$ cat config.mk
export PLATFORM = ihp-sg13g2
export DESIGN_NAME = neuron_input_feeder
export DESIGN_NICKNAME = d
export VERILOG_FILES = /design/src/rtl/neuron_input_feeder.sv
export SDC_FILE = /design/constraint.sdc
export NUM_CORES = 1
export LEC_CHECK = 0
export BUFFER_PORTS_ARGS = -buffer_cell sg13g2_buf_2
export CAP_MARGIN = 20
export CORE_MARGIN = 35
export CORE_UTILIZATION = 30
export CTS_CLUSTER_SIZE = 8
export DETAILED_ROUTE_END_ITERATION = 7
export PLACE_DENSITY = 0.56
export SLEW_MARGIN = 25
export SYNTH_ARGS = -nofsm -noshare
export SYNTH_HDL_FRONTEND = slang
export SYNTH_SLANG_ARGS = --single-unit
$ cat constraint.sdc
create_clock -name clock -period 21.2 [get_ports clock]
set_clock_uncertainty 0.15 [all_clocks]
set_input_delay 2.12 -clock clock [delete_from_list [all_inputs] [get_ports clock]]
set_output_delay 2.12 -clock clock [all_outputs]
set_load 0.03 [all_outputs]
$ cat src/rtl/neuron_input_feeder.sv
// Serial-to-parallel feeder for a neuron input vector: gathers NUM_INPUTS signed
// samples over valid/ready, announces the vector once, then holds it until the neuron finishes.
module neuron_input_feeder #(
    parameter int DATA_WIDTH        = 32,
    parameter int NUM_INPUTS        = 16,
    parameter int TIMEOUT_CYCLES    = 1024,
    parameter int FRAME_COUNT_WIDTH = 16
) (
    input  logic                         clock,
    input  logic                         reset,
    input  logic signed [DATA_WIDTH-1:0] in_data,
    input  logic                         in_valid,
    output logic                         in_ready,
    output logic signed [DATA_WIDTH-1:0] inputs [NUM_INPUTS],
    output logic                         input_ready,
    input  logic                         output_ready,
    output logic                         busy,
    output logic [FRAME_COUNT_WIDTH-1:0] frame_count,
    output logic                         timeout_error
);

    localparam int IDX_W = $clog2(NUM_INPUTS);
    localparam int WD_W  = (TIMEOUT_CYCLES > 1) ? $clog2(TIMEOUT_CYCLES) : 1;

    localparam logic [IDX_W-1:0] IDX_LAST = IDX_W'(NUM_INPUTS - 1);
    localparam logic [WD_W-1:0]  WD_LAST  = WD_W'((TIMEOUT_CYCLES > 0) ? TIMEOUT_CYCLES - 1 : 0);

    typedef enum logic [1:0] {
        S_FILLING = 2'd0,
        S_ISSUE   = 2'd1,
        S_WAIT    = 2'd2
    } state_t;

    state_t                          state_q;
    logic [IDX_W-1:0]                idx_q;
    logic [WD_W-1:0]                 wd_q;
    logic [FRAME_COUNT_WIDTH-1:0]    frame_q;
    logic                            err_q;
    logic                            in_ready_q;
    logic                            input_ready_q;
    logic                            busy_q;
    logic signed [DATA_WIDTH-1:0]    vec_q [NUM_INPUTS];

    // Feeder FSM: handshake outputs are registered alongside the state they decode.
    always_ff @(posedge clock or posedge reset) begin
        if (reset) begin
            state_q       <= S_FILLING;
            idx_q         <= '0;
            wd_q          <= '0;
            frame_q       <= '0;
            err_q         <= 1'b0;
            in_ready_q    <= 1'b1;
            input_ready_q <= 1'b0;
            busy_q        <= 1'b0;
            for (int i = 0; i < NUM_INPUTS; i++) begin
                vec_q[i] <= '0;
            end
        end else begin
            case (state_q)
                S_FILLING: begin
                    // in_ready is high throughout FILLING, so in_valid alone is the handshake
                    if (in_valid) begin
                        vec_q[idx_q] <= in_data;
                        if (idx_q == IDX_LAST) begin
                            idx_q         <= '0;
                            state_q       <= S_ISSUE;
                            in_ready_q    <= 1'b0;
                            input_ready_q <= 1'b1;
                            busy_q        <= 1'b1;
                        end else begin
                            idx_q <= idx_q + 1'b1;
                        end
                    end
                end
                S_ISSUE: begin
                    wd_q          <= '0;
                    state_q       <= S_WAIT;
                    input_ready_q <= 1'b0;
                end
                S_WAIT: begin
                    if (output_ready) begin
                        frame_q    <= frame_q + 1'b1;
                        state_q    <= S_FILLING;
                        in_ready_q <= 1'b1;
                        busy_q     <= 1'b0;
                    end else if (TIMEOUT_CYCLES != 0) begin
                        if (wd_q == WD_LAST) begin
                            err_q      <= 1'b1;
                            state_q    <= S_FILLING;
                            in_ready_q <= 1'b1;
                            busy_q     <= 1'b0;
                        end else begin
                            wd_q <= wd_q + 1'b1;
                        end
                    end
                end
                default: begin
                    state_q       <= S_FILLING;
                    idx_q         <= '0;
                    in_ready_q    <= 1'b1;
                    input_ready_q <= 1'b0;
                    busy_q        <= 1'b0;
                end
            endcase
        end
    end

    assign in_ready      = in_ready_q;
    assign input_ready   = input_ready_q;
    assign busy          = busy_q;
    assign frame_count   = frame_q;
    assign timeout_error = err_q;
    assign inputs        = vec_q;

endmodule

==> reports/results.tsv, run 1 <==
stage	metric	value	unit
sta	Worst-Margin Slew	0.418	ns
placed_design	Final GP Congestion	0.604	
global_route	first-pass GRT wire length	153	mm
setup_path	crit-path cells	buf_2 -> inv_1 -> buf_1 -> buf_1 -> buf_1 -> buf_1 -> buf_1 -> buf_1 -> buf_1	
yosys	Synthesis Warnings	1	
yosys	largest family of logic cells by synthesized area	multiplexers	
placed_design	pre-CTS setup slack	16.84	ns
clock_network	worst skew pair latency	0.33	ns
run	maxcap violations	0	
layout	diode count	0	
sta	setup_tns	0	ns
sta	Worst slew margin	83.3	%
clock_network	Bufs on Longest Clock Path	3	
clock_network	post-cts resize count	0	
clock_network	H-tree Lvls	4	
sta	WHS	0.131	ns
yosys	Synth Cell Area	39500	um^2
global_route	Overall Global Routing Usage	7.59	%
sta	Final Hold Vio Count	0	
sta	RSZ-0062 raised after global routing	false	
die	chip height	433	um
clock_network	postcts setup bufs	0	
sta	max-fanout violation count	1	
layout	cell area after layout	49000	um^2
pwr	P_leak	5470	nW
layout	area occupied by multi-input gates	10800	um^2
clock_network	CTS tree	built	
yosys	sequential share of the synthesized area	68.0	%
die	Die Wd	433	um
yosys	Primary FF master, synth	dfrbpq_1	
routing	DRC viols	0	
outcome	status	complete, but fails checks	
clock_network	clock-pin slew on the worst setup and hold paths	0.02	ns
placed_design	Final HPWL DP	91.4	mm
routing	first-pass detailed-route iteration total	4	
routing	Routed WL per cell	53.2	um
setup_path	Slowest-stage cell, CP	buf_1	
sta	post-route minimum period	3.94	ns
layout	synthesis-to-finish area growth	24.1	%
clock_network	CTS sink cnt	548	
yosys	post-synthesis simple-gate area fraction	2.59	%
pwr	overall power	0.00448	W
setup_path	R2R Setup Slk	18.81	ns
die	initial core utilization	30.3	%
die	die area	187000	um^2
yosys	Synth cell types	33	
clock_network	cts bufs inserted	86	
pwr	VDD IR-drop max	0.798	mV
placed_design	Area after DPL	44600	um^2
global_route	total grt overflow	0	
yosys	mux cell area share after synthesis	23.6	%
routing	antenna viol nets, final	0	
setup_path	slowest stage delay, CP	0.27	ns
outcome	failing checks	fanout limit	
layout	layout cell share with drive strength beyond 1	32.2	%
routing	vias per inst	6.35	
placed_design	IO buf count	567	
min_path	Min-Delay Path Class	register to register	
die	Core Area	130000	um^2
sta	fin crit share	18.6	%
die	# Taps	0	
setup_path	CP max FO	8	
sta	fmax	254	MHz
layout	Reg area	26800	um^2
sta	final worst slack	17.26	ns
layout	filler cell count	7760	
yosys	syn_area_per_cell	29.1	um^2
clock_network	root buf cell	buf_16	
die	# IOs	568	
yosys	syn nets	1393	
yosys	#FFs+latches synth	548	
setup_path	Worst setup SP type	primary input	
clock_network	CTS hold repair buffers	0	
setup_path	CP Data Required Time	21.21	ns
pwr	pwr dens	91.5	nW/um^2
sta	Max Slew Vio Count	0	
die	num rows	95	
setup_path	Setup Crit Path Kind	primary input to async pin	
global_route	pin count of the biggest net entering global routing	17	
routing	final WL	113	mm
global_route	initial antenna violation count	0	
sta	Final setup viols	0	
setup_path	crit path capture type	async pin	
routing	via count	13500	
setup_path	most numerous cell on the critical path	buf_1	
setup_path	Worst EP arrival	3.95	ns
global_route	vias in the first global route	15000	
layout	Final #Nets	2146	
routing	drt initial violations	664	
yosys	cell count after synthesis	1357	
yosys	Compound-Gate Fraction of Synth Area	0.707	%
yosys	share of the synthesized netlist area taken by xor and xnor gates	0.588	%
per-layer routing:
| layer | wire [um] | vias to the layer above | track usage [%] |
|---|---|---|---|
| Metal3 | 53100 | 150 | 13.0 |
| Metal1 | - | 6682 | - |
| Metal5 | 15 | - | 0 |
| Metal2 | 57900 | 6623 | 17.8 |
| Metal4 | 1740 | 2 | 0 |
flip-flops by register name, indices dropped and copies added (netlist names):
register / cells
in_ready: 1
wd_q: 10
busy: 1
frame_count: 16
input_ready: 1
idx_q: 4
inputs: 512
state_q: 2
timeout_error: 1
final cells by class:
cell class / count / area share (%)
Sequential cell: 548 / 54.8
Multi-Input combinational cell: 661 / 22.1
Timing Repair Buffer: 798 / 13.9
Clock buffer: 97 / 8.98
Inverter: 15 / 0.170
Clock inverter: 1 / 0.0222
cells in the mapped netlist, types with 6 or more instances:
cell type    n  area share, %
nand4_1      8           0.22
dfrbpq_1   548             68
nand2_2      9           0.25
inv_1       14           0.19
buf_8       40            2.4
nand3_1     15           0.34
nor2_1      14           0.26
buf_2       10           0.23
o21ai_1     11           0.25
nor3_1      10           0.23
nand2_1     17           0.31
buf_1       73            1.3
nand2b_1     6           0.14
mux2_1     513             24
buf_4       10           0.37
xnor2_1     14           0.51
a21oi_1      9           0.21
stage by stage:
step,utilization (%),std cells
5_1_grt,37.7,2120
3_5_place_dp,34.3,2022
6_report,37.7,2120
4_1_cts,37.7,2120
3_3_place_gp,34.3,2022
2_1_floorplan,-,1357
worst paths after layout:
path	from	endpoint	cells past startpoint
worst max-delay path	reset	inputs[224]	9
worst min-delay path	frame_count[15]	frame_count[15]	1
worst max register to register	state_q[0]	inputs[65]	7
worst min register to register	frame_count[15]	frame_count[15]	1
max in group clock	in_valid	inputs[141]	8
min in group asynchronous	reset	inputs[179]	2
where the power goes:
part           switching [W]  internal, W
clock               0.000327     0.000664
combinational       0.000760     0.000490
sequential          0.000201      0.00204
total                0.00129      0.00319
critical path, delay by kind of cell:
family	cells	cell delay, ns
buf+inv	9	1.83
cell usage in the layout, fill, tap and decap left out:
cell      count
a21o_1        2
a21oi_1       9
a221oi_1      2
a22oi_1       4
and2_1        4
and3_1        1
and4_1        4
buf_1       231
buf_16       97
buf_2       567
dfrbpq_1    548
inv_1        14
inv_2         1
inv_4         1
mux2_1      513
nand2_1      17
nand2_2       9
nand2b_1      6
nand3_1      15
nand3b_1      2
nand4_1       8
nor2_1       14
nor2_2        1
nor2b_1       2
nor3_1       10
nor3_2        3
nor4_1        3
nor4_2        3
o21ai_1      11
or2_1         1
or3_1         1
xnor2_1      14
xor2_1        2
logic make-up after synthesis:
kind of cell | Yosys count
buffers and inverters | 148
xor gates and xnor gates | 16
AOI/OAI and AO/OA | 28
DFF | 548
muxes | 513
and+or+nand+nor | 104
No activity file was read; power rests on OpenSTA's default activity.
==> run 2: changes to the inputs <==
- PLACE_DENSITY: 0.56 -> 0.58
- clock period: 21.2 -> 3.3 ns (I/O delays scaled with it)
==> run 2 against run 1 <==
  * The run still ends with fanout limit unresolved
  * Count of clock-buffer cells in the layout unchanged
  * Final cell count is 1.7% higher
  * Via count grew 0.46%
  * Global-route usage shrank 0.15 points
  * Critical endpoint is now inputs[36]
==> reports/results.tsv, run 2 (synthesis results as in run 1) <==
stage	metric	value	unit
clock_network	post-cts resize count	0	
routing	vias per inst	6.27	
clock_network	cts bufs inserted	86	
run	maxcap violations	0	
sta	fin crit share	64.0	%
setup_path	WP buf/inv	3	
global_route	initial antenna violation count	0	
pwr	VDD IR-drop max	6.73	mV
clock_network	Bufs on Longest Clock Path	3	
setup_path	Worst setup SP type	register	
layout	most frequent cells in the layout	579 x buf_2, 548 x dfrbpq_1, 513 x mux2_1, 222 x buf_1, 97 x buf_16	
placed_design	Final HPWL DP	91.1	mm
die	num rows	95	
setup_path	r2r worst-path depth	7	
routing	drt initial violations	629	
setup_path	crit-path cells	buf_1 -> nor2b_1 -> nand4_1 -> nor3_2 -> buf_2 -> buf_1 -> mux2_1	
routing	via count	13500	
placed_design	IO buf count	567	
sta	Max Slew Vio Count	0	
placed_design	pre-CTS setup slack	0.978	ns
outcome	status	complete, but fails checks	
setup_path	FF-to-FF Start	state_q[1]	
clock_network	CTS tree	built	
setup_path	reg2reg end	inputs[36]	
global_route	total grt overflow	0	
setup_path	Slowest-stage cell, CP	nor3_2	
layout	utilization after layout	38.1	%
setup_path	Worst EP arrival	2.16	ns
die	initial core utilization	30.3	%
routing	final WL	111	mm
global_route	vias in the first global route	14700	
setup_path	Setup Crit Path Kind	register to register	
setup_path	CP max FO	8	
sta	setup_tns	0	ns
sta	max-fanout violation count	1	
sta	Final Hold Vio Count	0	
sta	final worst slack	1.19	ns
routing	Routed WL per cell	51.6	um
die	die area	187000	um^2
sta	post-route minimum period	2.11	ns
setup_path	CP Data Required Time	3.35	ns
sta	fmax	474	MHz
layout	Final #Nets	2182	
global_route	first-pass GRT wire length	150	mm
pwr	pwr dens	580	nW/um^2
clock_network	worst skew pair latency	0.34	ns
layout	Finished Layout Cells	2156	
sta	RSZ-0062 raised after global routing	false	
global_route	Overall Global Routing Usage	7.44	%
clock_network	CTS sink cnt	548	
clock_network	H-tree Lvls	4	
setup_path	CP top delay family	simple AND/OR/NAND/NOR gates	
die	Die Wd	433	um
setup_path	most numerous cell on the critical path	buf_1	
routing	first-pass detailed-route iteration total	4	
placed_design	Final GP Congestion	0.605	
placed_design	Placed Cells	2028	
min_path	min-delay src	in_data[3]	
outcome	failing checks	fanout limit	
pwr	overall power	0.0288	W
layout	number of flip-flops in the largest register	512	
sta	Final setup viols	0	
layout	commonest non-fill, non-tap cell in the layout	buf_2	
routing	antenna viol nets, final	0	
routing	DRC viols	0	
die	# Taps	0	
die	chip height	433	um
min_path	Hold EP	inputs[3]	
setup_path	crit path capture type	register	
sta	Worst-Margin Slew	0.573	ns
global_route	pin count of the biggest net entering global routing	17	
die	# IOs	568	
layout	synthesis-to-finish area growth	25.6	%
min_path	Worst Hold Depth	2	
clock_network	clock-pin slew on the worst setup and hold paths	0.02	ns
clock_network	root buf cell	buf_16	
setup_path	Critical path origin	state_q[1]	
layout	layout cell share with drive strength beyond 1	32.4	%
min_path	Min-Delay Path Class	primary input to register	
die	Core Area	130000	um^2
setup_path	R2R Setup Slk	1.19	ns
layout	diode count	0	
sta	Worst slew margin	77.1	%
pwr	P_leak	5470	nW
setup_path	slowest stage delay, CP	0.37	ns
[run 2: layout make-up]
class | instances | area [um^2]
fill | 7621 | 80600
clock inverter | 1 | 10.9
sequential | 548 | 26800
clock buffer | 97 | 4400
multi-input combinational | 661 | 10800
inverter | 15 | 88.9
timing repair buffer | 834 | 7400
[run 2: how the worst max path moves through the flow]
| stage | end | slack, ns | cells after the start |
|---|---|---|---|
| after floorplan | busy | 0.27 | 1 |
| after global placement | inputs[34] | 1.04 | 7 |
| after detailed placement | inputs[33] | 0.98 | 7 |
| after CTS | inputs[36] | 1.14 | 7 |
| after global routing | inputs[39] | 0.98 | 7 |
| final | inputs[36] | 1.19 | 7 |
[run 2: routing by layer]
| metal | wire [um] | vias up | global-route usage (%) |
|---|---|---|---|
| Metal1 | - | 6746 | - |
| Metal2 | 56800 | 6642 | 17.2 |
| Metal3 | 53100 | 131 | 12.9 |
| Metal4 | 1410 | 0 | 0.00219 |
| Metal5 | 0 | - | 0 |
[run 2: timing repair]
action / CTS / global route
setup buffers: 0 / 0
hold endpoints to repair: 1 / 84
hold buffers: 1 / 29
[run 2: where the power goes]
| group | internal [W] | switching (W) |
|---|---|---|
| registers | 0.0131 | 0.00124 |
| clock network | 0.00427 | 0.00209 |
| logic | 0.00317 | 0.00493 |
[run 2: metrics by stage]
stage	area [um^2]	hold WS (ns)
6_report	49600	0.102
5_1_grt	49600	0.00477
4_1_cts	49100	0.00283
3_5_place_dp	44700	0.126
3_3_place_gp	44700	0.122
2_1_floorplan	39500	0.140
[run 2: worst register-to-register path: stages (launching register included)]
cell	delay, ns
dfrbpq_1	0.19
buf_1	0.13
nor2b_1	0.10
nand4_1	0.28
nor3_2	0.37
buf_2	0.27
buf_1	0.27
mux2_1	0.22
==> run 3: changes to the inputs <==
- clock period: 3.3 -> 1.9 ns (I/O delays scaled with it)
==> run 3 against run 2 <==
  * The flow still finishes with violations (fanout limit)
  * Die area is the same
  * Total power grew 74%
  * Critical path type is now primary input to register
  * Non-clock buffer count grew 53
  * Global-route usage grew 0.11 points
  * Cell area grew 1.4%
  * Highest routed layer unchanged
  * Combinational power grew 75%
  * Flip-flop and latch count is the same
==> reports/results.tsv, run 3 (synthesis results as in run 1) <==
stage	metric	value	unit
sta	Worst-Margin Slew	0.420	ns
routing	via count	13600	
min_path	Min-Delay Path Class	register to register	
die	die area	187000	um^2
sta	setup_tns	0	ns
clock_network	H-tree Lvls	4	
sta	Final setup viols	0	
die	Die Wd	433	um
sta	Final Hold Vio Count	0	
clock_network	CTS tree	built	
clock_network	worst skew pair latency	0.33	ns
layout	number of flip-flops in the largest register	512	
die	# Taps	0	
sta	fin crit share	93.3	%
layout	commonest non-fill, non-tap cell in the layout	buf_2	
pwr	VDD IR-drop max	9.01	mV
global_route	Metal3 usage	13.3	%
setup_path	WP buf/inv	5	
global_route	first-pass GRT wire length	152	mm
routing	vias per inst	6.15	
sta	RSZ-0062 raised after global routing	false	
routing	final WL	113	mm
setup_path	R2R Setup Slk	0.22	ns
layout	Final #Nets	2235	
global_route	GR Util Metal2	17.2	%
sta	Worst slew margin	83.3	%
setup_path	Worst setup SP type	primary input	
sta	Max Slew Vio Count	0	
routing	antenna viol nets, final	0	
run	maxcap violations	0	
clock_network	CTS sink cnt	548	
setup_path	Critical path origin	in_valid	
sta	max-fanout violation count	1	
clock_network	Bufs on Longest Clock Path	3	
global_route	Overall Global Routing Usage	7.55	%
setup_path	crit-path cells	dlygate4sd3_1 -> buf_2 -> nand2b_1 -> nor4_2 -> buf_1 -> nand2_2 -> buf_4 -> buf_1 -> mux2_1	
placed_design	Final GP Congestion	0.598	
clock_network	clock-pin slew on the worst setup and hold paths	0.03	ns
routing	DRC viols	0	
routing	Routed WL per cell	51.0	um
die	Core Area	130000	um^2
placed_design	Placed Cells	2068	
layout	diode count	0	
die	chip height	433	um
setup_path	most numerous cell on the critical path	buf_1	
setup_path	r2r worst-path depth	6	
setup_path	Slowest-stage cell, CP	dlygate4sd3_1	
setup_path	cell depth of the worst setup path	9	
global_route	initial antenna violation count	0	
routing	first-pass detailed-route iteration total	4	
setup_path	Setup Crit Path Kind	primary input to register	
setup_path	reg2reg end	wd_q[5]	
die	# IOs	568	
setup_path	Worst EP arrival	1.87	ns
setup_path	FF-to-FF Start	state_q[1]	
global_route	layer with the highest usage	Metal2	
pwr	pwr dens	995	nW/um^2
global_route	vias in the first global route	15100	
die	initial core utilization	30.3	%
placed_design	Final HPWL DP	91.7	mm
setup_path	crit path capture type	register	
layout	synthesis-to-finish area growth	27.4	%
routing	drt initial violations	573	
layout	most frequent cells in the layout	604 x buf_2, 548 x dfrbpq_1, 513 x mux2_1, 223 x buf_1, 97 x buf_16	
clock_network	cts bufs inserted	86	
outcome	failing checks	fanout limit	
setup_path	slowest stage delay, CP	0.37	ns
layout	Finished Layout Cells	2209	
layout	layout cell share with drive strength beyond 1	33.7	%
placed_design	IO buf count	567	
setup_path	Critical Path Sink	inputs[172]	
global_route	total grt overflow	0	
die	num rows	95	
setup_path	CP top delay family	buffers and inverters	
clock_network	root buf cell	buf_16	
setup_path	CP max FO	8	
global_route	pin count of the biggest net entering global routing	17	
global_route	Metal4 Usage GRT	0.0439	%
sta	post-route minimum period	1.77	ns
setup_path	CP Data Required Time	2.00	ns
outcome	status	complete, but fails checks	
sta	fmax	564	MHz
pwr	P_leak	5420	nW
-- run 3: cell count changes in the layout (fill, tap and decap cells not counted), moves of 5 or more --
cell and change:
buf_4 +14, dlygate4sd3_1 +5, buf_8 +8, buf_2 +25
-- run 3: worst min-delay path by stage --
| stage | cells past startpoint | start | end |
|---|---|---|---|
| floorplan | 2 | wd_q[1] | wd_q[1] |
| global placement | 1 | frame_count[15] | frame_count[15] |
| detailed placement | 1 | timeout_error | timeout_error |
| CTS | 3 | reset | inputs[478] |
| global route | 3 | in_data[10] | inputs[298] |
| finish | 1 | frame_count[15] | frame_count[15] |
-- run 3: area by class of cell --
type,count,area [um^2]
Fill cell,7627,79800
Sequential cell,548,26800
Multi-Input combinational cell,661,10800
Timing Repair Buffer,887,8100
Clock buffer,97,4400
Inverter,15,96.2
Clock inverter,1,10.9
-- run 3: metal layers --
metal	routed length (um)	vias to the layer above
Metal4	905	0
Metal2	57500	6592
Metal3	54200	124
Metal1	-	6871
Metal5	0	-
-- run 3: worst register-to-register path, stage delays in order, from the launching register on --
cell	delay, ns
dfrbpq_1	0.21
buf_1	0.18
buf_1	0.20
inv_1	0.16
nor4_1	0.29
nand4_1	0.17
a221oi_1	0.17
-- run 3: timing repair --
item,in CTS,in global routing
hold buffers,34,1
endpoints found under the hold margin,135,10
setup buffers,2,6
gates cloned,0,0
endpoints found under the setup margin,6,35
pin swaps,1,4
gates resized for setup,0,2
-- run 3: where the power goes --
group	internal [W]	switching [W]
logic	0.00560	0.00858
registers	0.0227	0.00215
clock network	0.00741	0.00361
-- run 3: stage by stage --
step | total power (W) | setup WS (ns) | area, um^2 | hold WS (ns) | util, %
6_report | 0.0501 | 0.126 | 50300 | 0.129 | 38.7
3_5_place_dp | 0.0393 | -0.0896 | 45200 | 0.123 | 34.8
2_1_floorplan | 0.0327 | 0.151 | 39500 | 0.140 | -
5_1_grt | 0.0519 | 0.0147 | 50300 | 0.0470 | 38.7
3_3_place_gp | 0.0392 | -0.0911 | 45200 | 0.121 | 34.8
4_1_cts | 0.0505 | 0.0767 | 50200 | 0.0577 | 38.6
